$ cat src/rtl/sram_burst_responder_if.sv
// Requester-side bus of the SRAM burst responder.
// Signals: req/we/addr/wdata/burst_len (request, requester -> responder),
//          ready/ack/rdata/burst_rdata/burst_data_valid (responder -> requester).
// Modports: slave = responder view, master = requester view.
interface sram_burst_responder_if;
  logic        req;
  logic        we;
  logic [23:0] addr;
  logic [31:0] wdata;
  logic [7:0]  burst_len;
  logic        ready;
  logic        ack;
  logic [31:0] rdata;
  logic [15:0] burst_rdata;
  logic        burst_data_valid;

  modport slave (
    input  req, we, addr, wdata, burst_len,
    output ready, ack, rdata, burst_rdata, burst_data_valid
  );

  modport master (
    output req, we, addr, wdata, burst_len,
    input  ready, ack, rdata, burst_rdata, burst_data_valid
  );
endinterface

$ cat src/rtl/sram_burst_responder.sv
// SRAM burst responder: accepts a single 32-bit read/write or an N-word 16-bit
// read burst from a requester and executes it on a 16-bit pipelined memory port.
// Ports:
//   clk_sram, rst_n_sram      - clock, asynchronous active-low reset
//   bus (slave modport)       - requester handshake, request fields and read results
//   mem_cs/mem_we/mem_addr/mem_wdata (out), mem_rdata (in) - 16-bit memory port
// Read data returns READ_LATENCY cycles after issue; every output is registered.
module sram_burst_responder #(
  parameter int unsigned READ_LATENCY = 2
) (
  input  logic                   clk_sram,
  input  logic                   rst_n_sram,
  sram_burst_responder_if.slave  bus,
  output logic                   mem_cs,
  output logic                   mem_we,
  output logic [23:0]            mem_addr,
  output logic [15:0]            mem_wdata,
  input  logic [15:0]            mem_rdata
);

  localparam int unsigned AW = 24;
  localparam int unsigned DW = 32;
  localparam int unsigned MW = 16;
  localparam int unsigned LW = 8;

  typedef enum logic [2:0] {
    ST_IDLE,
    ST_ISSUE,
    ST_DRAIN,
    ST_ACK,
    ST_TURN
  } state_e;

  state_e                  state_q;
  logic                    we_q;
  logic                    single_q;
  logic [LW-1:0]           len_q;
  logic [LW-1:0]           issue_cnt_q;
  logic [LW-1:0]           ret_cnt_q;
  logic [MW-1:0]           wdata_hi_q;
  logic [MW-1:0]           rdata_lo_q;
  logic [READ_LATENCY-1:0] vld_q;

  logic                    ready_q;
  logic                    ack_q;
  logic [DW-1:0]           rdata_q;
  logic [MW-1:0]           burst_rdata_q;
  logic                    bdv_q;
  logic                    mem_cs_q;
  logic                    mem_we_q;
  logic [AW-1:0]           mem_addr_q;
  logic [MW-1:0]           mem_wdata_q;

  assign bus.ready            = ready_q;
  assign bus.ack              = ack_q;
  assign bus.rdata            = rdata_q;
  assign bus.burst_rdata      = burst_rdata_q;
  assign bus.burst_data_valid = bdv_q;
  assign mem_cs               = mem_cs_q;
  assign mem_we               = mem_we_q;
  assign mem_addr             = mem_addr_q;
  assign mem_wdata            = mem_wdata_q;

  // Control FSM, in-flight read tracking and read-data capture.
  always_ff @(posedge clk_sram or negedge rst_n_sram) begin
    if (!rst_n_sram) begin
      state_q       <= ST_IDLE;
      we_q          <= 1'b0;
      single_q      <= 1'b0;
      len_q         <= '0;
      issue_cnt_q   <= '0;
      ret_cnt_q     <= '0;
      wdata_hi_q    <= '0;
      rdata_lo_q    <= '0;
      vld_q         <= '0;
      ready_q       <= 1'b1;
      ack_q         <= 1'b0;
      rdata_q       <= '0;
      burst_rdata_q <= '0;
      bdv_q         <= 1'b0;
      mem_cs_q      <= 1'b0;
      mem_we_q      <= 1'b0;
      mem_addr_q    <= '0;
      mem_wdata_q   <= '0;
    end else begin
      ack_q <= 1'b0;
      bdv_q <= 1'b0;

      // One valid bit per read issued this cycle, aged READ_LATENCY stages.
      vld_q[0] <= (state_q == ST_ISSUE) && !we_q;
      for (int unsigned i = 1; i < READ_LATENCY; i++) begin
        vld_q[i] <= vld_q[i-1];
      end

      // Oldest stage valid: mem_rdata holds the word for that issue now.
      if (vld_q[READ_LATENCY-1]) begin
        ret_cnt_q <= ret_cnt_q + LW'(1);
        if (single_q) begin
          if (ret_cnt_q == '0) rdata_lo_q <= mem_rdata;
          else                 rdata_q    <= {mem_rdata, rdata_lo_q};
        end else begin
          burst_rdata_q <= mem_rdata;
          bdv_q         <= 1'b1;
        end
      end

      case (state_q)
        ST_IDLE: begin
          if (bus.req) begin
            state_q     <= ST_ISSUE;
            ready_q     <= 1'b0;
            we_q        <= bus.we;
            single_q    <= !bus.we && (bus.burst_len == '0);
            // Writes and zero-length requests are two 16-bit words.
            len_q       <= (bus.we || bus.burst_len == '0) ? LW'(2) : bus.burst_len;
            wdata_hi_q  <= bus.wdata[31:16];
            issue_cnt_q <= '0;
            ret_cnt_q   <= '0;
            mem_cs_q    <= 1'b1;
            mem_we_q    <= bus.we;
            mem_addr_q  <= bus.addr;
            if (bus.we) mem_wdata_q <= bus.wdata[15:0];
          end
        end

        ST_ISSUE: begin
          if (issue_cnt_q == len_q - LW'(1)) begin
            mem_cs_q <= 1'b0;
            mem_we_q <= 1'b0;
            if (we_q) begin
              state_q <= ST_ACK;
              ack_q   <= 1'b1;
            end else begin
              state_q <= ST_DRAIN;
            end
          end else begin
            issue_cnt_q <= issue_cnt_q + LW'(1);
            mem_addr_q  <= mem_addr_q + AW'(1);
            if (we_q) mem_wdata_q <= wdata_hi_q;
          end
        end

        // Wait until every issued word has been captured.
        ST_DRAIN: begin
          if (ret_cnt_q == len_q) begin
            state_q <= ST_ACK;
            ack_q   <= 1'b1;
          end
        end

        ST_ACK: begin
          state_q <= ST_TURN;
        end

        // One dead cycle so a registered req drop is not seen as a new request.
        ST_TURN: begin
          state_q <= ST_IDLE;
          ready_q <= 1'b1;
        end

        default: begin
          state_q <= ST_IDLE;
          ready_q <= 1'b1;
        end
      endcase
    end
  end

endmodule

$ cat src/flat_wrapper.sv
// flat-port wrapper written by rule: the top's interface ports become plain ports
module sram_burst_responder_flat 
#(
  parameter int unsigned READ_LATENCY = 2
)
  (clk_sram, rst_n_sram, mem_cs, mem_we, mem_addr, mem_wdata, mem_rdata, bus_req, bus_we, bus_addr, bus_wdata, bus_burst_len, bus_ready, bus_ack, bus_rdata, bus_burst_rdata, bus_burst_data_valid);
  sram_burst_responder_if bus_i ();
  input  logic clk_sram;
  input  logic rst_n_sram;
  output logic mem_cs;
  output logic mem_we;
  output logic [23:0] mem_addr;
  output logic [15:0] mem_wdata;
  input  logic [15:0] mem_rdata;
  input wire logic [$bits(bus_i.req)-1:0] bus_req;
  input wire logic [$bits(bus_i.we)-1:0] bus_we;
  input wire logic [$bits(bus_i.addr)-1:0] bus_addr;
  input wire logic [$bits(bus_i.wdata)-1:0] bus_wdata;
  input wire logic [$bits(bus_i.burst_len)-1:0] bus_burst_len;
  output wire logic [$bits(bus_i.ready)-1:0] bus_ready;
  output wire logic [$bits(bus_i.ack)-1:0] bus_ack;
  output wire logic [$bits(bus_i.rdata)-1:0] bus_rdata;
  output wire logic [$bits(bus_i.burst_rdata)-1:0] bus_burst_rdata;
  output wire logic [$bits(bus_i.burst_data_valid)-1:0] bus_burst_data_valid;
  assign bus_i.req = bus_req;
  assign bus_i.we = bus_we;
  assign bus_i.addr = bus_addr;
  assign bus_i.wdata = bus_wdata;
  assign bus_i.burst_len = bus_burst_len;
  assign bus_ready = bus_i.ready;
  assign bus_ack = bus_i.ack;
  assign bus_rdata = bus_i.rdata;
  assign bus_burst_rdata = bus_i.burst_rdata;
  assign bus_burst_data_valid = bus_i.burst_data_valid;
  sram_burst_responder #(.READ_LATENCY(READ_LATENCY)) u_core (.clk_sram(clk_sram), .rst_n_sram(rst_n_sram), .bus(bus_i), .mem_cs(mem_cs), .mem_we(mem_we), .mem_addr(mem_addr), .mem_wdata(mem_wdata), .mem_rdata(mem_rdata));
endmodule
$ cat config.mk
export PLATFORM = asap7
export DESIGN_NAME = sram_burst_responder_flat
export DESIGN_NICKNAME = d
export VERILOG_FILES = /design/src/rtl/sram_burst_responder_if.sv /design/src/rtl/sram_burst_responder.sv /design/src/flat_wrapper.sv
export SDC_FILE = /design/constraint.sdc
export NUM_CORES = 1
export LEC_CHECK = 0
export BUFFER_PORTS_ARGS = -buffer_cell BUFx2_ASAP7_75t_R
export CAP_MARGIN = 20
export CORE_UTILIZATION = 51
export CORNER = TC
export DETAILED_ROUTE_END_ITERATION = 10
export PLACE_DENSITY = 0.76
export SYNTH_ARGS = -nofsm -noshare
export SYNTH_HDL_FRONTEND = slang
export SYNTH_SLANG_ARGS = --single-unit
$ cat constraint.sdc
# times in ps, capacitances in fF
create_clock -name clk_sram -period 360 [get_ports clk_sram]
set_input_delay 108 -clock clk_sram [delete_from_list [all_inputs] [get_ports clk_sram]]
set_output_delay 108 -clock clk_sram [all_outputs]
set_load 0.5 [all_outputs]
Word-level counts from Yosys, hierarchy flattened
Cells that the tools add are included.
{"block": "op_classes", "add_sub_neg": 4, "n_eq_ne": 11, "muxes": 33, "bitwise": 3, "n_reduce_logical": 19}
{"cell": "16-bit two-way mux", "n": 4}
{"cell": "24-bit two-way mux", "n": 2}
{"cell": "8-bit two-way mux", "n": 6}
{"cell": "24-bit case mux with 2 select lines", "n": 1}
{"cell": "16-bit case mux with 2 select lines", "n": 1}
{"cell": "24-bit by 1-bit adder with 24-bit output, second input constant", "n": 1}
{"cell": "8-bit by 1-bit adder with 8-bit output, second input constant", "n": 2}
{"cell": "8-bit equality test", "n": 2}
{"cell": "8-bit logical NOT", "n": 2}
{"cell": "8-bit case mux with 2 select lines", "n": 1}
{"cell": "3-bit AND reduction", "n": 5}
{"cell": "3-bit case mux with 4 select lines", "n": 1}
{"cell": "1-bit two-way mux", "n": 10}
{"cell": "3-bit two-way mux", "n": 3}
{"cell": "2-bit != test, second input constant", "n": 4}
{"cell": "1-bit case mux with 2 select lines", "n": 4}
{"cell": "8-bit by 1-bit subtractor with 8-bit output, second input constant", "n": 1}
{"cell": "3-bit by 2-bit equality test with 1-bit output, second input constant", "n": 2}
{"cell": "2-bit AND reduction", "n": 3}
{"cell": "5-bit AND reduction", "n": 1}
{"cell": "2-bit by 1-bit != test with 1-bit output, second input constant", "n": 2}
{"cell": "3-bit by 1-bit equality test with 1-bit output, second input constant", "n": 1}
{"cell": "3-bit logical NOT", "n": 1}
{"cell": "1-bit inverter", "n": 3}
{"cell": "5 further kinds", "n": 7}
{"block": "word_totals", "register_bits": 156, "in_bits": 84, "output_inout_bits": 93, "elab_cells": 88}

Depth between registers and ports, before layout
Gate-level depths: netlist (run 1).
{"block": "depth", "word_depth": 4, "mapped_depth": 9, "mapped_depth_nobuf": 6}

Worst setup path after synthesis (run 1)
OpenSTA, ideal clock, no wires.
{"block": "synth_timing", "kind": "reg-to-reg", "startpoint": "reg u_core.len_q[3]", "endpoint": "reg u_core.issue_cnt_q[6]", "setup_ps": 28.5, "arrival_time_ps": 322.4, "required_ps": 331.5, "setup_slack_ps": 9.0, "stages_incl_launch_ff": 9, "path_buffers": 2, "period_less_slack_ps": 351.0, "cell_sequence": "DFFASRHQNx1 > XOR2x2 > OR4x1 > AO32x1 > OR4x1 > BUFx6f > BUFx6f > OA211x2 > OAI22x1"}
{"block": "synth_via", "elab_chain_len": 4}
{"item": "start, declared", "line_no": "sram_burst_responder.sv:37", "rtl": "logic [LW-1:0] len_q;"}
{"item": "start signal, assigned", "line_no": "sram_burst_responder.sv:115", "rtl": "len_q <= (bus.we || bus.burst_len == '0) ? LW'(2) : bus.burst_len;"}
{"item": "8-bit by 1-bit subtractor with 8-bit output", "line_no": "sram_burst_responder.sv:127", "rtl": "if (issue_cnt_q == len_q - LW'(1)) begin"}
{"item": "8-bit equality test", "line_no": "sram_burst_responder.sv:127"}
{"item": "2-bit != test (no source line)"}
{"item": "3-bit AND reduction (no source line)"}
{"item": "end signal, assigned", "line_no": "sram_burst_responder.sv:137", "rtl": "issue_cnt_q <= issue_cnt_q + LW'(1);"}
{"item": "end, declared", "line_no": "sram_burst_responder.sv:38", "rtl": "logic [LW-1:0] issue_cnt_q;"}
Every way passes these cells.
A chain may end at the register's enable or synchronous reset.

Worst setup path in the final report (run 1)
{"block": "layout_timing", "startpoint": "reg u_core.len_q[3]", "endpoint": "reg u_core.mem_addr_q[15], in the netlist u_core.mem_addr[15]"}
{"block": "layout_via", "elab_chain_len": 4}
{"item": "8-bit by 1-bit subtractor with 8-bit output", "line_no": "sram_burst_responder.sv:127"}
{"item": "8-bit equality test", "line_no": "sram_burst_responder.sv:127"}
{"item": "2-bit != test (no source line)"}
{"item": "3-bit AND reduction (no source line)"}
{"item": "end signal, assigned", "line_no": "sram_burst_responder.sv:121", "rtl": "mem_addr_q <= bus.addr;"}
{"item": "end signal, assigned", "line_no": "sram_burst_responder.sv:138", "rtl": "mem_addr_q <= mem_addr_q + AW'(1);"}
{"item": "end, declared", "line_no": "sram_burst_responder.sv:51", "rtl": "logic [AW-1:0] mem_addr_q;"}
Every way passes these cells.

==> flow_metrics.env, run 1 <==
export IMPL_comb_power_share=0.535
export IMPL_hold_viol=0
export IMPL_clock_latency_ps=87
export IMPL_setup_viol=0
export IMPL_synthToLayoutAreaGrowth_pct=25.4
export IMPL_p_switching_w=0.00125
export IMPL_worstPathArrival_ps=420
export IMPL_place_inst=1270
export IMPL_synth_area_sq_um=120
export IMPL_grt_overflow_total=0
export IMPL_drc=0
export IMPL_cts_tree="built"
export IMPL_timing_fmax_mhz=2780
export IMPL_power_w=0.00321
export IMPL_criticalPathCategory="flop to flop"
export IMPL_fin_crit_ps=359
export IMPL_cts_buffers_inserted=17
export IMPL_maxCapViolCount=0
export IMPL_nNetsFinal=1272
export IMPL_drtAntennaViolNets=0
export IMPL_clk_path_buf_depth=2
export IMPL_startpoint_type="flop"
export IMPL_first_global_vias=8282
export IMPL_first_pass_iters=5
export IMPL_dieWidth_microns=17.3
export IMPL_grt_start_max_net_pins=76
export IMPL_io_pins=177
export IMPL_fin_crit_sh=0.998
export IMPL_ir_worst_vdd_v=0.00782
export IMPL_place_congestion=0.565
export IMPL_slew_headroom=0.439
export IMPL_multi_input_area_sq_um=51.3
export IMPL_detail_route_vias_per_cell=6.76
export IMPL_syn_inst=829
export IMPL_drive_above_1_share=0.331
export IMPL_ys_warn_count=1
export IMPL_synth_cell_type_count=38
export IMPL_cts_root_buf="BUFx4"
export IMPL_grt_setup_unrepaired="true"
export IMPL_stdcell_area_sq_um=150
export IMPL_status="completed"
export IMPL_tightest_slew_ps=179
export IMPL_hold_path_class="primary input to async pin"
export IMPL_h_tree_depth=4
export IMPL_portBuffers=176
export IMPL_regArea_sq_um=59.1
export IMPL_fp_dieH_microns=17.3
export IMPL_vias=8878
export IMPL_routedWlPerCell_microns=1.91
export IMPL_grt_pass1_wl_microns=3980
export IMPL_rows=56
export IMPL_end_kind="flop"
export IMPL_grtUsageTotal=0.100
export IMPL_swShare=0.390
export IMPL_p_per_area_nw_per_um2=21400
export IMPL_fillers=1222
export IMPL_totalWireLength_microns=2510
export IMPL_first_iter_violations=189
export IMPL_p_int_w=0.00196
export IMPL_slew_viol_final=0
export IMPL_power_leakage_nw=105
export IMPL_start_util=0.518
export IMPL_seqPwrFrac=0.321
export IMPL_cts_num_sinks=156
export IMPL_crit_required_ps=421
export IMPL_clk_pin_slew_ps=19
export IMPL_pwr_share_clk=0.144
export IMPL_ys_seq_area_frac=0.494
export IMPL_dp_hpwl_microns=1850
export IMPL_dieArea_sq_um=300
export IMPL_fin_worst_skew_ps=6.90
export IMPL_detailed_place_area_sq_um=143
export IMPL_diodes=0
export IMPL_avgSynthCellArea_sq_um=0.144
export IMPL_core_area_sq_um=231
export IMPL_critPathMaxFanout=17
export IMPL_synth_seq_cells=156
export IMPL_fin_util=0.650
export IMPL_finalNonFillerCells=1313
-- state kept, by name, indices dropped and copies added (netlist names) --
| register | flops |
|---|---|
| u_core.vld_q | 2 |
| u_core.mem_we | 1 |
| u_core.we_q | 1 |
| u_core.bus.burst_data_valid | 1 |
| u_core.ret_cnt_q | 8 |
| u_core.rdata_lo_q | 16 |
| u_core.mem_cs | 1 |
| u_core.state_q | 3 |
| u_core.issue_cnt_q | 8 |
| u_core.bus.ready | 1 |
| u_core.mem_addr | 24 |
| u_core.wdata_hi_q | 16 |
| u_core.bus.ack | 1 |
| u_core.single_q | 1 |
| u_core.bus.rdata | 32 |
| u_core.mem_wdata | 16 |
| u_core.len_q | 8 |
| u_core.bus.burst_rdata | 16 |
-- synth_stat cells, drive strengths merged --
master,count,share of area
DFFASRHQN,156,0.49
OR3,25,0.018
AND3,30,0.022
XNOR2,13,0.018
AND4,9,0.0077
AOI21,27,0.026
TIEHI,1,0.00037
OR2,9,0.0066
NAND2,44,0.032
AO32,4,0.0039
OA211,27,0.026
BUF,48,0.034
AO21,102,0.075
OR4,19,0.016
AOI221,1,0.0017
OAI21,5,0.0049
NOR3,2,0.0027
OR5,1,0.00097
NAND3,4,0.0065
OAI22,9,0.011
AOI22,16,0.019
XOR2,5,0.0067
INV,122,0.045
AO22,4,0.0044
OA22,2,0.0024
OA21,44,0.038
AND2,30,0.022
NOR2,65,0.047
AOI211,3,0.0044
AND5,2,0.0034
-- metrics by stage --
step	setup slack, ps	hold slack (ps)	setup TNS, ps
after floorplan	9.04	46.6	0
after global placement	-3.18	47.2	-38.2
after detailed placement	-5.11	47.4	-68.6
after CTS	3.17	35.9	0
after global routing	-4.53	30.9	-12.5
final	0.773	30.1	0
-- cell usage in the layout, fill, tap and decap left out, types with 3 or more instances in the layout --
master and n:
AND3x1 30, AO22x1 4, BUFx6f 8, BUFx3 46, AO21x1 102, AOI211x1 3, XOR2x2 5, BUFx2 175
OR2x2 9, AOI22x1 16, INVx3 3, AND2x2 29, NAND2x1 44, XNOR2x2 12, INVx6 4, OA21x2 44
OA211x2 27, OAI22x1 9, DFFASRHQNx1 156, BUFx10 18, NOR2x1 65, AND4x1 9, AOI21x1 27, AO32x1 4
OR3x1 25, OAI21x1 5, OR4x1 18, NAND3x1 3, INVx1 122, TIEHIx1 156
-- power by group through the flow --
stage	clock network, W	logic (W)	registers, W
floorplan	0	0.00134	0.00102
global placement	0	0.00165	0.00104
detailed placement	0	0.00167	0.00104
CTS	0.000466	0.00169	0.00103
global route	0.000483	0.00179	0.00104
finish	0.000462	0.00171	0.00103
-- path summary, 6_finish.rpt --
kind | slack, ps | endpoint | from | cells after the start
hold / removal | 30 | u_core.mem_addr[18] | rst_n_sram | 1
max in group asynchronous | 223 | u_core.rdata_lo_q[9] | rst_n_sram | 2
setup reg to reg | 0.8 | u_core.mem_addr[15] | u_core.len_q[3] | 7
hold reg to reg | 48 | u_core.vld_q[1] | u_core.vld_q[0] | 1
setup / recovery | 0.8 | u_core.mem_addr[15] | u_core.len_q[3] | 7
min in group clk_sram | 41 | u_core.wdata_hi_q[5] | bus_wdata[21] | 2
-- timing repair --
action,CTS,global route
endpoints found under the setup margin,32,32
setup buffers,0,9
resized for setup,4,4
gates cloned,1,1
pin swaps,0,1
hold buffers,0,0
-- worst max-delay path, stage by stage, from the launching register on --
cell and delay (ps):
DFFASRHQNx1 81, XOR2x2 39, OR4x1 37, AO32x1 33, OR4x2 56, BUFx6f 30
OA211x2 40, OAI22x1 15
-- logic make-up after synthesis --
kind of cell	count (synthesis)	synth area share
xor+xnor	18	0.0242
buf+inv	170	0.0787
compound gates	244	0.217
flops	156	0.494
simple gates	240	0.186
other cells	1	0.000365
-- layer usage --
layer  vias to the layer above  wire [microns]  global-route usage
M5                           0             102              0.0313
M1                        3328               -                   -
M4                         100             254              0.0283
M2                        4883             916               0.236
M6                           0               0                   0
M7                           -               0                   0
M3                         567            1230               0.199
-- layout make-up --
| type | instances | share of cell area |
|---|---|---|
| inverter | 122 | 0.0355 |
| tap | 112 | 0.0217 |
| sequential | 156 | 0.394 |
| clock inverter | 14 | 0.0145 |
| timing repair buffer | 232 | 0.123 |
| clock buffer | 18 | 0.0238 |
| tie | 156 | 0.0454 |
| multi-input combinational | 503 | 0.342 |
No activity file was read; power rests on OpenSTA's default activity.
==> inputs of run 2 (changes only) <==
--- a/config.mk
+++ b/config.mk
@@ -7,10 +7,10 @@
 export LEC_CHECK = 0
 export BUFFER_PORTS_ARGS = -buffer_cell BUFx2_ASAP7_75t_R
 export CAP_MARGIN = 20
-export CORE_UTILIZATION = 51
+export CORE_UTILIZATION = 45
 export CORNER = TC
 export DETAILED_ROUTE_END_ITERATION = 10
-export PLACE_DENSITY = 0.76
+export PLACE_DENSITY = 0.69
 export SYNTH_ARGS = -nofsm -noshare
 export SYNTH_HDL_FRONTEND = slang
 export SYNTH_SLANG_ARGS = --single-unit
==> flow_metrics.env, run 2 (synthesized netlist as in run 1, its figures left out) <==
export IMPL_routed_top_layer="M5"
export IMPL_comb_power_share=0.531
export IMPL_fin_util=0.574
export IMPL_detailed_place_area_sq_um=143
export IMPL_p_int_w=0.00195
export IMPL_power_leakage_nw=105
export IMPL_fin_crit_ps=356
export IMPL_grtUsageTotal=0.0918
export IMPL_cts_tree="built"
export IMPL_cts_num_sinks=156
export IMPL_setup_viol=0
export IMPL_hold_viol=0
export IMPL_pwr_share_clk=0.154
export IMPL_rows=60
export IMPL_fp_dieH_microns=18.3
export IMPL_critPathMaxFanout=7
export IMPL_first_pass_iters=4
export IMPL_ir_worst_vdd_v=0.00912
export IMPL_swShare=0.395
export IMPL_h_tree_depth=4
export IMPL_detail_route_vias_per_cell=6.67
export IMPL_first_global_vias=8183
export IMPL_fin_worst_skew_ps=6.66
export IMPL_cts_root_buf="BUFx4"
export IMPL_routedWlPerCell_microns=1.93
export IMPL_place_congestion=0.548
export IMPL_m2Wirelength_microns=959
export IMPL_end_kind="flop"
export IMPL_final_cell_mix="BUFx2, DFFASRHQNx1, TIEHIx1, INVx1, AO21x1"
export IMPL_drive_above_1_share=0.328
export IMPL_hold_path_class="primary input to async pin"
export IMPL_grt_setup_unrepaired="true"
export IMPL_dieArea_sq_um=335
export IMPL_worstPathArrival_ps=418
export IMPL_dpl_worst_slack_ps=0.285
export IMPL_dr_wl_m4_microns=221
export IMPL_criticalPathCategory="flop to flop"
export IMPL_grt_start_max_net_pins=60
export IMPL_hold_ws_ps=28.7
export IMPL_clock_latency_ps=86
export IMPL_diodes=0
export IMPL_crit_required_ps=422
export IMPL_fin_ws_ps=4.43
export IMPL_stdcell_area_sq_um=151
export IMPL_io_pins=177
export IMPL_layout_commonest_cell="BUFx2"
export IMPL_grt_overflow_total=0
export IMPL_cts_buffers_inserted=17
export IMPL_seqPwrFrac=0.315
export IMPL_route_m3_wl_microns=1250
export IMPL_start_util=0.455
export IMPL_tightest_slew_ps=171
export IMPL_core_area_sq_um=263
export IMPL_p_per_area_nw_per_um2=21400
export IMPL_grt_pass1_wl_microns=4090
export IMPL_p_switching_w=0.00128
export IMPL_drtAntennaViolNets=0
export IMPL_timing_fmax_mhz=2810
export IMPL_portBuffers=176
export IMPL_status="completed"
export IMPL_clk_path_buf_depth=2
export IMPL_synthToLayoutAreaGrowth_pct=26.2
export IMPL_fin_crit_sh=0.988
export IMPL_dieWidth_microns=18.3
export IMPL_slew_headroom=0.465
export IMPL_drc=0
export IMPL_totalWireLength_microns=2530
export IMPL_first_iter_violations=191
export IMPL_maxCapViolCount=0
export IMPL_clk_pin_slew_ps=19
export IMPL_largest_reg_flops=32
export IMPL_vias=8776
export IMPL_startpoint_type="flop"
export IMPL_slew_viol_final=0
export IMPL_dp_hpwl_microns=1840
export IMPL_nNetsFinal=1267
-- run 2: changes by cell type in the layout (fill, tap and decap cells not counted), sizes merged --
cell / previous run / this run
BUF: 250 / 245
CKINVDC: 3 / 7
INV: 133 / 130
AND2: 31 / 30
-- run 2: what timing repair did --
item                       CTS  global route
setup buffers                0             6
gates resized for setup      2             9
setup endpoints to repair   23            41
hold buffers                 0             0
gates cloned                 1             1
pin swaps                    1            15
-- run 2: final timing paths --
check                                      from  depth (start not counted)               endpoint  slack [ps]
worst max-delay path            u_core.len_q[1]                          7  u_core.issue_cnt_q[6]           4
worst min-delay path                 rst_n_sram                          1   u_core.wdata_hi_q[7]          29
worst max register to register  u_core.len_q[1]                          7  u_core.issue_cnt_q[6]           4
worst min register to register  u_core.vld_q[0]                          1        u_core.vld_q[1]          47
max in group asynchronous            rst_n_sram                          2   u_core.rdata_lo_q[5]         219
min in group clk_sram             bus_wdata[27]                          2  u_core.wdata_hi_q[11]          40
-- run 2: stage by stage --
step / cells / total power [W] / TNS [ps]
2_1_floorplan: 984 / 0.00236 / 0
3_3_place_gp: 1276 / 0.00270 / 0
3_5_place_dp: 1276 / 0.00271 / 0
4_1_cts: 1309 / 0.00321 / 0
5_1_grt: 1316 / 0.00336 / -22.6
6_report: 1316 / 0.00323 / 0
-- run 2: worst max-delay path: stages (launching register included) --
cell         delay [ps]
DFFASRHQNx1          78
AND5x2               53
AND4x1               36
AOI211x1             16
OR4x2                64
BUFx6f               30
OA211x2              41
OAI22x1              13
-- run 2: routing by layer --
layer	up-vias	GRT usage
M3	508	0.181
M1	3317	-
M4	101	0.0285
M5	0	0.0291
M7	-	0
M2	4850	0.214
M6	0	0
-- run 2: power groups by stage --
stage          clock network [W]  logic, W  registers, W
3_3_place_gp                   0   0.00167       0.00103
3_5_place_dp                   0   0.00168       0.00103
4_1_cts                 0.000502   0.00169       0.00102
5_1_grt                 0.000519   0.00180       0.00103
6_report                0.000497   0.00171       0.00102
2_1_floorplan                  0   0.00134       0.00102
-- run 2: cell type report --
type	count	area (sq um)
timing repair buffer	228	18.3
clock inverter	15	3.47
fill	1430	112
tap	120	3.50
sequential	156	59.1
tie	156	6.82
multi-input combinational	502	51.2
clock buffer	17	3.37
inverter	122	5.34
